## src/rtl/deserializer.sv

```systemverilog
// Receive side of the start/enable/serial bit link: assembles MSB-first words and
// offers them on a valid/ready port, flagging aborted frames and dropped words.
module deserializer #(
    parameter int DATA_WIDTH  = 8,
    parameter int GAP_TIMEOUT = 0
) (
    input  logic                  clk_i,
    input  logic                  rst_i,
    input  logic                  serial_in_i,
    input  logic                  enable_i,
    input  logic                  start_i,
    output logic [DATA_WIDTH-1:0] parallel_out_o,
    output logic                  valid_o,
    input  logic                  ready_i,
    output logic                  busy_o,
    output logic                  frame_err_o,
    output logic                  overflow_o
);

    localparam int CW = $clog2(DATA_WIDTH) + 1;
    localparam int GW = (GAP_TIMEOUT > 0) ? $clog2(GAP_TIMEOUT + 1) : 1;

    typedef enum logic {
        IDLE  = 1'b0,
        SHIFT = 1'b1
    } state_e;

    state_e                state_q,     state_d;
    logic [DATA_WIDTH-1:0] shift_q,     shift_d;
    logic [CW-1:0]         count_q,     count_d;
    logic [GW-1:0]         gap_q,       gap_d;
    logic [DATA_WIDTH-1:0] data_q,      data_d;
    logic                  valid_q,     valid_d;
    logic                  frame_err_q, frame_err_d;
    logic                  overflow_q,  overflow_d;

    logic [DATA_WIDTH-1:0] shift_next;
    logic                  complete;

    assign shift_next = {shift_q[DATA_WIDTH-2:0], serial_in_i};

    // NOTE: every next-state signal is given a default first so no path leaves it
    // unassigned, which would otherwise infer a latch.
    always_comb begin
        state_d     = state_q;
        shift_d     = shift_q;
        count_d     = count_q;
        gap_d       = gap_q;
        data_d      = data_q;
        valid_d     = valid_q;
        frame_err_d = 1'b0;
        overflow_d  = 1'b0;
        complete    = 1'b0;

        if (valid_q && ready_i) begin
            valid_d = 1'b0;
        end

        unique case (state_q)
            IDLE: begin
                if (enable_i && start_i) begin
                    state_d = SHIFT;
                    shift_d = shift_next;
                    count_d = CW'(1);
                    gap_d   = '0;
                end
            end
            SHIFT: begin
                if (enable_i) begin
                    shift_d = shift_next;
                    gap_d   = '0;
                    if (start_i) begin
                        frame_err_d = 1'b1;
                        count_d     = CW'(1);
                    end else if (count_q == CW'(DATA_WIDTH - 1)) begin
                        complete = 1'b1;
                        state_d  = IDLE;
                        count_d  = '0;
                    end else begin
                        count_d = count_q + CW'(1);
                    end
                end else if (GAP_TIMEOUT != 0) begin
                    // Gap counting only matters when a timeout is configured.
                    if (gap_q == GW'(GAP_TIMEOUT - 1)) begin
                        frame_err_d = 1'b1;
                        state_d     = IDLE;
                        count_d     = '0;
                        gap_d       = '0;
                    end else begin
                        gap_d = gap_q + GW'(1);
                    end
                end
            end
            default: state_d = IDLE;
        endcase

        // A finished word is only dropped when the held one is still unconsumed.
        if (complete) begin
            if (!valid_q || ready_i) begin
                data_d  = shift_next;
                valid_d = 1'b1;
            end else begin
                overflow_d = 1'b1;
            end
        end
    end

    // NOTE: sequential state uses non-blocking assignments so all registers update
    // together from values sampled at the same edge.
    always_ff @(posedge clk_i) begin
        if (rst_i) begin
            state_q     <= IDLE;
            shift_q     <= '0;
            count_q     <= '0;
            gap_q       <= '0;
            data_q      <= '0;
            valid_q     <= 1'b0;
            frame_err_q <= 1'b0;
            overflow_q  <= 1'b0;
        end else begin
            state_q     <= state_d;
            shift_q     <= shift_d;
            count_q     <= count_d;
            gap_q       <= gap_d;
            data_q      <= data_d;
            valid_q     <= valid_d;
            frame_err_q <= frame_err_d;
            overflow_q  <= overflow_d;
        end
    end

    assign parallel_out_o = data_q;
    assign valid_o        = valid_q;
    assign busy_o         = (state_q == SHIFT);
    assign frame_err_o    = frame_err_q;
    assign overflow_o     = overflow_q;

endmodule

```

## config.mk

```make
export PLATFORM = asap7
export DESIGN_NAME = deserializer
export DESIGN_NICKNAME = d
export VERILOG_FILES = /design/src/rtl/deserializer.sv
export SDC_FILE = /design/constraint.sdc
export NUM_CORES = 1
export LEC_CHECK = 0
export BUFFER_PORTS_ARGS = -buffer_cell BUFx2_ASAP7_75t_R
export CAP_MARGIN = 20
export CORE_ASPECT_RATIO = 2
export CORE_MARGIN = 1
export CORE_UTILIZATION = 42
export CORNER = BC
export DETAILED_ROUTE_END_ITERATION = 6
export HOLD_SLACK_MARGIN = 10.0
export PLACE_DENSITY = 0.66
export SYNTH_ARGS = -nofsm -noshare
export SYNTH_HDL_FRONTEND = slang
export SYNTH_SLANG_ARGS = --single-unit
```

## constraint.sdc

```tcl
# times in ps, capacitances in fF
create_clock -name clk_i -period 140 [get_ports clk_i]
set_input_delay 21 -clock clk_i [delete_from_list [all_inputs] [get_ports clk_i]]
set_output_delay 21 -clock clk_i [all_outputs]
set_load 0.5 [all_outputs]
```

=== Word level (Yosys, flattened, before mapping) ===
Cells that the tools add are included.

* Register bits: 23
* Input bits: 6
* Output and inout bits: 12
* Word-level logic and storage cells: 44

* Add/sub/neg operators: 1
* Equal/unequal tests: 3
* Mux-type cells: 22
* Bitwise operators: 3
* Reduce and logical (&&, ||, !) cells: 8

{| class="wikitable"
|+ Operator list
! cell !! count
|-
| 2-to-1 mux 4 bit || 4
|-
| 2-to-1 mux 7 bit || 2
|-
| case mux 7 bit (2 select lines) || 1
|-
| 2-to-1 mux 1 bit || 13
|-
| case mux 4 bit (2 select lines) || 1
|-
| adder 4 x 1 -> 4 bit (second input constant) || 1
|-
| == test 4 x 3 -> 1 bit (second input constant) || 1
|-
| inequality test 2 bit (second input constant) || 2
|-
| AND reduction 2 bit || 2
|-
| NOT 1 bit || 3
|-
| OR reduction 3 bit || 1
|-
| logical AND 1 bit || 2
|-
| case mux 1 bit (2 select lines) || 1
|-
| OR reduction 2 bit || 1
|-
| logical NOT 1 bit || 1
|-
| logical OR 1 bit || 1
|}

=== Longest topological paths before layout ===
Gate-level depths: netlist of the first run.

* Depth after elaboration: 7
* Depth in mapped cells: 5
* Depth with buffers taken out: 4

=== Least setup slack after synthesis of the first run ===
Ideal clock, no wire load.

* Kind: reg2reg
* From: register state_q, in the netlist busy_o
* To: register data_q[0], in the netlist parallel_out_o[0]
* Setup time: 15.1 ps
* Arrival time: 145.4 ps
* Data required time: 124.9 ps
* Path slack: -20.4 ps
* Stages on the path, launching flop included: 6
* Buffers on the path: 1
* Clock period less this slack: 160.4 ps
* Cells stage by stage: DFFHQNx1 -> NOR2x2 -> AND5x2 -> BUFx6f -> AND4x1 -> AO21x2

* Cells in the longest elaborated chain, start to end: 2

{| class="wikitable"
|+ RTL lines
! element !! RTL line !! source
|-
| start: declaration || 28 || <nowiki>state_e state_q, state_d;</nowiki>
|-
| start signal: assignment || 121 || <nowiki>state_q <= state_d;</nowiki>
|-
| 2-to-1 mux 1 bit || 59 || <nowiki>unique case (state_q)</nowiki>
|-
| AND reduction 2 bit (no source line) || n/a ||
|-
| end signal: assignment || 125 || <nowiki>data_q <= data_d;</nowiki>
|-
| end: declaration || 32 || <nowiki>logic [DATA_WIDTH-1:0] data_q, data_d;</nowiki>
|}

Every way passes these cells.
A chain may end at the register's enable or synchronous reset.

=== Worst setup path after layout of the first run ===
* From: register state_q, in the netlist busy_o
* To: output busy_o

{| class="wikitable"
|+ RTL lines
! element !! RTL line !! source
|-
| end: declaration || 15 || <nowiki>output logic busy_o,</nowiki>
|}

No word-level cell between the ends.

==> metrics.md, run 1 <==
| Metric | Value |
|---|---|
| Final wirelength | around 250 um |
| Routed Antenna Nets | 0 |
| Cells after Synth | 103 |
| Max-Cap Viols | 0 |
| Post-synth net total | 109 |
| Status | finished with violations |
| Hold depth | 4 |
| Hold Crit Endpoint | busy_o$_SDFF_PP0_ |
| Clock Path Buffers | 2 |
| Share of cells above drive strength 1 | 46.1% |
| Internal | 410 uW |
| Clock share of power | between 30% and 40% |
| Row cnt | 29 |
| Post-DP HPWL | approximately 200 um |
| Yosys reg bits | 23 |
| Reg2reg start | busy_o$_SDFF_PP0_ |
| Slew Viols, Final | 0 |
| Fin crit share | 111% |
| Worst-margin pin slew | 44.8 ps |
| Die height | 10.1 um |
| Syn avg cell area | 0.134 sq um |
| Setup Skew | 3.15 ps |
| DRT iter0 DRCs | 35 |
| Cell Pwr Density | 27500 nW/um^2 |
| Die ar. | just over 60 sq um |
| Top-Level Pins | 18 |
| Reg-to-reg slack, setup | -11 ps |
| H-tree depth | 1 |
| Clock root cell | BUFx2 |
| Diode count | 0 |
| Final Hold Fails | 0 |
| CTS tree | done |
| Final worst slack | -15.2 ps |
| Fin nets | approximately 150 |
| Via count | 956 |
| Initial Util | 44.0% |
| Unrepaired setup endpoints after global routing | yes |
| CP Max Fanout | 2 |
| Sequential fraction of the synthesis area | 48.7% |
| Worst path arrival time | 134 ps |
| Synth top area share | 48.7% |
| Layout area overhead | 38.6% |
| First-pass GRT wire length | ~410 um |
| Sw Ratio | between 20 and 25% |
| Total track usage | about 5.4% |
| CTS Buf Count | 3 |
| Async SR Flop Fraction | 0% |
| Hold Path Class | input port to flop |
| Failing checks | setup timing |
| Reg clk slew, reported paths | 31 ps |
| DR WL/cell | 1.26 um |
| Clock Latency Late Sink | roughly 37 ps |
| Library cells used by synthesis | 23 |
| Final setup viols | 17 |
| Max Fclk | 6.44 GHz |
| WP data required | about 120 ps |
| Synth warnings | 1 |
| Min cycle time layout | 155 ps |
| Most used DFF post-synth | DFFHQNx1 |
| Core area | 31.3 sq um |
| Post-synth top cells | 23 x DFFHQNx1, 23 x INVx1, 15 x OA211x2 |
| Cell area after synthesis | 13.8 sq um |
| # DRC | 0 |
| Setup_tns | -113 ps |
| GRT overflow | 0 |
| Yosys top cell by area | DFFHQNx1 |
| CP Launch Type | flop |
| Combinational group share of total power | 10.5% |
| FILL cells | 169 |
| R2R Path End | parallel_out_o[0]$_SDFFE_PP0P_ |
| Min-delay src | rst_i |
| Clk sinks | 23 |
| Port Buffers | 17 |
| RePlAce Congestion | ~0.5 |
| Pleak | 12.5 nW |
| Vias in the first global route | 954 |
| Cell count of the worst reg-to-reg path | 5 |
| VDD IR max | approximately 0.010 V |
| Synth area leaders | DFFHQNx1 49%, OA211x2 13%, INVx1 7.3% |
| CP Capture Type | output port |
| Crit Path Category | flop to output port |
| Chip Width | 6.05 um |
| Psw | 116 uW |
| First-pass DRT Iterations | 3 |
| Post-DR vias/cell | 4.80 |
| Largest net degree at the start of global routing | 15 |
| Seq pwr share | between 40% and 50% |
| Final Power | around 530 uW |
| Slew HR | 86.0% |
metrics by stage:
| stage | std cells | setup WS [ps] | hold slack [ps] | area, sq um | utilization (%) |
|---|---|---|---|---|---|
| finish | 199 | -15.2 | 15.5 | 19.1 | 61.0 |
| global route | 199 | -18.9 | 14.4 | 19.1 | 61.0 |
| CTS | 198 | -14.6 | 15.6 | 19.0 | 60.7 |
| global placement | 190 | -15.7 | 45.0 | 17.9 | 57.2 |
| detailed placement | 190 | -18.7 | 45.6 | 17.9 | 57.2 |
| floorplan | 103 | -12.1 | 16.3 | 13.8 | - |
worst max-delay path, cell delays in order (launching register included):
cell,delay [ps]
DFFHQNx2,53
BUFx6f,18
INVx4,5
BUFx3,11
BUFx3,11
area by class of cell:
class                      count  area (sq um)  share of cell area [%]
multi-input combinational     52          5.58                    29.2
sequential                    23          6.72                    35.2
inverter                      24          1.09                    5.73
timing repair buffer          38          3.35                    17.6
clock buffer                   4         0.656                    3.44
tap                           58          1.69                    8.85
timing repair:
item,in CTS,in global routing
endpoints found under the setup margin,16,18
pin swaps,4,6
hold buffers,2,0
endpoints found under the hold margin,4,0
setup buffers,2,0
resized for setup,3,2
cloned,0,1
sequential cells by signal, summed over array words and instances (netlist names):
name            cells
busy_o              1
count_q             4
valid_o             1
parallel_out_o      8
shift_q             7
frame_err_o         1
overflow_o          1
per-layer routing:
layer,global-route usage [%],vias up,wire length [um]
M7,0,-,0
M6,0,0,0
M5,2.35,0,10
M4,2.08,10,14
M3,12.9,34,149
M2,8.39,499,75
M1,-,413,-
placed cells by master (no fill, tap or decap):
| cell type | count |
|---|---|
| INVx1 | 23 |
| DFFHQNx1 | 22 |
| BUFx2 | 21 |
| OA211x2 | 15 |
| BUFx3 | 15 |
| NAND2x1 | 11 |
| AO21x1 | 7 |
| BUFx6f | 5 |
| NOR2x1 | 3 |
| OR3x1 | 2 |
| AND3x1 | 2 |
| AOI211x1 | 2 |
| INVx4 | 1 |
| OR2x2 | 1 |
| NOR2x2 | 1 |
| AND5x2 | 1 |
| AND4x1 | 1 |
| AO21x2 | 1 |
| OAI21x1 | 1 |
| AND2x2 | 1 |
| AO221x1 | 1 |
| AOI21x1 | 1 |
| OA21x2 | 1 |
| DFFHQNx2 | 1 |
| BUFx24 | 1 |
worst max path at each step:
| stage | startpoint | endpoint | slack, ps | depth (start not counted) |
|---|---|---|---|---|
| after floorplan | busy_o$_SDFF_PP0_ | parallel_out_o[0]$_SDFFE_PP0P_ | -12 | 5 |
| after global placement | count_q[1]$_SDFFE_PP0P_ | parallel_out_o[3]$_SDFFE_PP0P_ | -16 | 5 |
| after detailed placement | count_q[1]$_SDFFE_PP0P_ | parallel_out_o[7]$_SDFFE_PP0P_ | -19 | 5 |
| after CTS | busy_o$_SDFF_PP0_ | busy_o | -15 | 4 |
| after global routing | busy_o$_SDFF_PP0_ | busy_o | -19 | 4 |
| final | busy_o$_SDFF_PP0_ | busy_o | -15 | 4 |
kinds of logic after synthesis:
| kind of cell | after synthesis | share of synthesized area (%) |
|---|---|---|
| AND/OR/NAND/NOR | 23 | 16.6 |
| buffers and inverters | 28 | 10.8 |
| AO/OA/AOI/OAI | 29 | 23.9 |
| flip-flops | 23 | 48.7 |
power groups by stage:
stage | logic (mW) | clock network (mW) | registers [mW]
2_1_floorplan | 0.0290 | 0 | 0.273
3_3_place_gp | 0.0493 | 0 | 0.272
3_5_place_dp | 0.0500 | 0 | 0.272
4_1_cts | 0.0538 | 0.207 | 0.263
5_1_grt | 0.0581 | 0.214 | 0.263
6_report | 0.0554 | 0.208 | 0.263
No activity file was read; power rests on OpenSTA's default activity.
==> inputs of run 2 (changes only) <==
PLACE_DENSITY = 0.64   (was 0.66)
==> run 2 against run 1 <==
Cell area fell by 1.1%; highest routed layer unchanged; wire length shrank 7.2%; the run still ends with setup timing unresolved; via count rose by 2.5%; worst setup slack gained 0.77 ps; critical path type unchanged.
==> metrics.md, run 2 (synthesis results as in run 1) <==
| Metric | Value |
|---|---|
| Reg-to-reg slack, setup | -14 ps |
| Slew HR | 76.9% |
| Crit Path Category | flop to output port |
| Reg clk slew, reported paths | 30 ps |
| Placed instance area | 17.7 sq um |
| CP Max Fanout | 3 |
| Max reg flops | 8 |
| Max Fclk | 6.47 GHz |
| Failing checks | setup timing |
| Row cnt | 29 |
| Final instance area | 18.9 sq um |
| Setup_tns | -192 ps |
| Via count | 980 |
| Layout area overhead | 37.0% |
| VDD IR max | 0.00709 V |
| Fin nets | 148 |
| Most common cell after layout, fill and taps aside | INVx1 |
| Fin crit share | 110% |
| Clock root cell | BUFx2 |
| Port Buffers | 17 |
| Setup Skew | roughly 3.7 ps |
| FILL cells | 174 |
| Diode count | 0 |
| Core area | 31.3 sq um |
| CP Capture Type | output port |
| Post-DR vias/cell | 4.92 |
| Final wirelength | 232 um |
| RePlAce Congestion | around 0.51 |
| Worst path arrival time | 133 ps |
| Final Instance Count excl. Fillers | about 200 |
| Most frequent cells in the layout | 23 x INVx1, 22 x DFFHQNx1, 21 x BUFx2 |
| Slew Viols, Final | 0 |
| Top-Level Pins | 18 |
| CP Launch Type | flop |
| Final setup viols | 18 |
| Chip Width | 6.05 um |
| DR WL/cell | roughly 1.2 um |
| # DRC | 0 |
| DRT iter0 DRCs | 10 |
| Seq pwr share | 56.0% |
| Pleak | 12.4 nW |
| Die ar. | 61.1 sq um |
| GRT overflow | 0 |
| Psw | 108 uW |
| Clock Latency Late Sink | around 36 ps |
| Routed Antenna Nets | 0 |
| Hold Path Class | input port to flop |
| Die height | a little over 10 um |
| Final design utilization | 60.3% |
| Max-Cap Viols | 0 |
| First-pass DRT Iterations | 2 |
| Vias in the first global route | 964 |
| Clock share of power | 33.0% |
| Final Hold Fails | 0 |
| CTS Buf Count | 3 |
| Largest net degree at the start of global routing | 19 |
| Total track usage | 5.29% |
| Sw Ratio | 22.9% |
| Clk sinks | 23 |
| Min cycle time layout | 154 ps |
| Cell Pwr Density | 24800 nW/um^2 |
| Internal | ~360 uW |
| CTS tree | done |
| Initial Util | roughly 44% |
| Placed cells | 188 |
| Worst-margin pin slew | 73.8 ps |
| Post-DP HPWL | 179 um |
| Final worst slack | -14.4 ps |
| Clock Path Buffers | 2 |
| Cell count of the worst reg-to-reg path | 7 |
| WP data required | 119 ps |
| Unrepaired setup endpoints after global routing | yes |
| Hold depth | 4 |
| First-pass GRT wire length | 400 um |
| Area of the multi-input gates | 5.58 sq um |
| Hold WS | 15.2 ps |
| Status | finished with violations |
| Share of cells above drive strength 1 | 46.1% |
| Register area | 6.72 sq um |
| H-tree depth | 1 |
| Combinational group share of total power | 11.0% |
run 2: changes by cell type in the layout (fill, tap and decap cells not counted):
cell,previous run,this run
BUFx12,0,1
INVx3,0,1
INVx4,1,0
BUFx24,1,0
run 2: per-layer routing:
metal  global-route usage, %  vias up  wire length, um
M3                      12.3       33              129
M1                         -      413                -
M2                      8.97      520               80
M4                      1.58       14               13
M7                         0        -                0
M5                      2.63        0                9
M6                         0        0                0
run 2: timing repair:
action,4_1_cts,5_1_grt
gates cloned,1,0
hold buffers,2,0
setup buffers,3,1
endpoints found under the setup margin,17,19
endpoints found under the hold margin,4,0
pin swaps,6,4
resized for setup,4,0
run 2: critical path: stages, from the launching register on:
cell and delay [ps]:
DFFHQNx2 52, BUFx6f 18, INVx3 5, BUFx3 11, BUFx3 11
run 2: final timing paths:
path	start	to
max	busy_o$_SDFF_PP0_	busy_o
min	rst_i	count_q[1]$_SDFFE_PP0P_
max reg2reg	busy_o$_SDFF_PP0_	shift_q[4]$_SDFFE_PP0P_
min reg2reg	count_q[2]$_SDFFE_PP0P_	count_q[2]$_SDFFE_PP0P_
run 2: layout make-up:
cell class	count	area share (%)
clock buffers	4	2.39
inverters	24	5.71
multi-input cells	52	29.6
flip-flops and latches	23	35.6
well taps	58	8.96
repair buffers	38	17.8
run 2: stage by stage:
step,total power [mW],setup slack (ps)
after floorplan,0.302,-12.1
after global placement,0.320,-13.5
after detailed placement,0.320,-15.7
after CTS,0.470,-13.9
after global routing,0.480,-18.2
final,0.469,-14.4
run 2: power groups by stage:
stage	Combinational [mW]	Sequential (mW)	Clock, mW
final	0.0517	0.263	0.155
after global routing	0.0545	0.263	0.162
after CTS	0.0518	0.263	0.155
after detailed placement	0.0480	0.272	0
after global placement	0.0477	0.272	0
after floorplan	0.0290	0.273	0
==> inputs of run 3 (changes only) <==
--- a/config.mk
+++ b/config.mk
@@ -7,5 +7,5 @@
 export LEC_CHECK = 0
 export BUFFER_PORTS_ARGS = -buffer_cell BUFx2_ASAP7_75t_R
-export CAP_MARGIN = 20
+export CAP_MARGIN = 10
 export CORE_ASPECT_RATIO = 2
 export CORE_MARGIN = 1
==> constraint.sdc (replaced) <==
# times in ps, capacitances in fF
create_clock -name clk_i -period 140 [get_ports clk_i]
set_input_delay 42 -clock clk_i [delete_from_list [all_inputs] [get_ports clk_i]]
set_output_delay 42 -clock clk_i [all_outputs]
set_load 0.5 [all_outputs]
==> run 3 against run 2 <==
The flow still finishes with violations (setup timing); clock power is 33% higher; cell area is 8.6% higher; worst setup slack worse by 4.2 ps; global-route usage is 0.13 points higher; die area stayed put; sequential power hardly changed; largest power group unchanged.
==> metrics.md, run 3 (synthesis results as in run 1) <==
| Metric | Value |
|---|---|
| Unrepaired setup endpoints after global routing | yes |
| Core area | approximately 31 sq um |
| Pleak | 14.8 nW |
| Cts hold-fix bufs | 0 |
| Setup Skew | around 3.5 ps |
| First-pass GRT wire length | 414 um |
| Initial Util | 44.0% |
| Min-delay src | serial_in_i |
| Hold depth | 2 |
| M4 WL | 13 um |
| Worst-margin pin slew | 39.0 ps |
| Worst path arrival time | 117 ps |
| DR WL/cell | 1.19 um |
| Row cnt | 29 |
| Routed Antenna Nets | 0 |
| Max Fclk | 6.31 GHz |
| Final setup viols | 27 |
| Final worst slack | -18.6 ps |
| Largest net degree at the start of global routing | 18 |
| Port Buffers | 17 |
| Slew HR | 87.8% |
| Final design utilization | 65.5% |
| Cell Pwr Density | approximately 26000 nW/um^2 |
| Die height | 10.1 um |
| RePlAce Congestion | around 0.5 |
| M2 WL | roughly 79 um |
| Reg2reg start | busy_o$_SDFF_PP0_ |
| Top-Level Pins | 18 |
| FILL cells | 189 |
| VDD IR max | about 0.012 V |
| Fin crit share | 113% |
| M3 Wirelength | 146 um |
| Clock root cell | BUFx2 |
| Post-DP HPWL | 194 um |
| Hold Crit Endpoint | shift_q[0]$_SDFFE_PP0P_ |
| First-pass DRT Iterations | 2 |
| Die ar. | slightly above 60 sq um |
| CP Max Fanout | 2 |
| Diode count | 0 |
| Chip Width | 6.05 um |
| # DRC | 0 |
| CP Launch Type | flop |
| Clock Latency Late Sink | 37 ps |
| Most common cell after layout, fill and taps aside | BUFx3 |
| Max-Cap Viols | 0 |
| DRT iter0 DRCs | 17 |
| Total track usage | 5.42% |
| Final wirelength | ~250 um |
| Clock Path Buffers | 2 |
| Final Instance Count excl. Fillers | about 210 |
| Most frequent cells in the layout | 33 x BUFx3, 23 x INVx1, 22 x DFFHQNx1 |
| R2R Path End | parallel_out_o[3]$_SDFFE_PP0P_ |
| Via count | roughly 990 |
| Min cycle time layout | ~160 ps |
| Final Hold Fails | 0 |
| Hold Path Class | input port to flop |
| Clk sinks | 23 |
| Fin nets | 158 |
| Reg clk slew, reported paths | 31 ps |
| Post-DR vias/cell | 4.73 |
| CTS Buf Count | 3 |
| Max reg flops | 8 |
| Final Power | 525 uW |
| Status | finished with violations |
| Slew Viols, Final | 0 |
| WP data required | 98 ps |
| Setup_tns | -247 ps |
| Vias in the first global route | 1035 |
| Hold WS | about 24 ps |
| GRT overflow | 0 |
| Share of cells above drive strength 1 | between 40% and 50% |
| CP Capture Type | output port |
| Placed cells | approximately 190 |
| CTS tree | done |
| Cell count of the worst reg-to-reg path | 6 |
| Failing checks | setup timing |
| H-tree depth | 1 |
| Reg-to-reg slack, setup | -18 ps |
| Layout area overhead | 48.8% |
| Crit Path Category | flop to output port |
-- run 3: repair_timing --
| action | CTS | global route |
|---|---|---|
| setup endpoints to repair | 25 | 33 |
| gates cloned | 1 | 0 |
| resized for setup | 12 | 6 |
| pin swaps | 15 | 5 |
| setup buffers | 9 | 2 |
-- run 3: final cells by class --
cell class | count | area (sq um) | area share [%]
Tap cell | 58 | 1.69 | 8.25
Multi-Input combinational cell | 52 | 5.64 | 27.5
Inverter | 24 | 1.08 | 5.26
Sequential cell | 23 | 6.72 | 32.8
Clock buffer | 4 | 0.656 | 3.20
Timing Repair Buffer | 48 | 4.71 | 23.0
-- run 3: per-stage QoR --
| step | instance area (sq um) | setup WS (ps) |
|---|---|---|
| floorplan | 13.8 | -12.1 |
| CTS | 20.1 | -18.3 |
| global route | 20.5 | -22.8 |
| global placement | 18.3 | -16.6 |
| detailed placement | 18.3 | -18.3 |
| finish | 20.5 | -18.6 |
-- run 3: report_power, final --
part           switching [mW]  internal [mW]  total [mW]
Clock                  0.0812          0.124       0.206
Sequential            0.00610          0.256       0.262
Combinational          0.0260         0.0311      0.0571
Total                   0.113          0.412       0.525
-- run 3: how the worst max path moves through the flow --
stage | cells after the start | endpoint | from
CTS | 3 | busy_o | busy_o$_SDFF_PP0_
floorplan | 5 | parallel_out_o[0]$_SDFFE_PP0P_ | busy_o$_SDFF_PP0_
global placement | 6 | parallel_out_o[0]$_SDFFE_PP0P_ | start_i
finish | 3 | busy_o | busy_o$_SDFF_PP0_
global route | 3 | busy_o | busy_o$_SDFF_PP0_
detailed placement | 6 | parallel_out_o[1]$_SDFFE_PP0P_ | start_i
-- run 3: critical path: stages (launching register included) --
cell and delay [ps]:
DFFHQNx2 49, BUFx6f 16, INVx3 5, BUFx3 11
-- run 3: layer usage --
| layer | track usage, % | share of wire [%] | vias up |
|---|---|---|---|
| M7 | 0 | 0 | - |
| M6 | 0 | 0 | 0 |
| M5 | 2.01 | 3.6 | 0 |
| M4 | 1.65 | 5.2 | 10 |
| M3 | 13.3 | 59 | 34 |
| M2 | 8.86 | 32 | 512 |
| M1 | - | - | 433 |
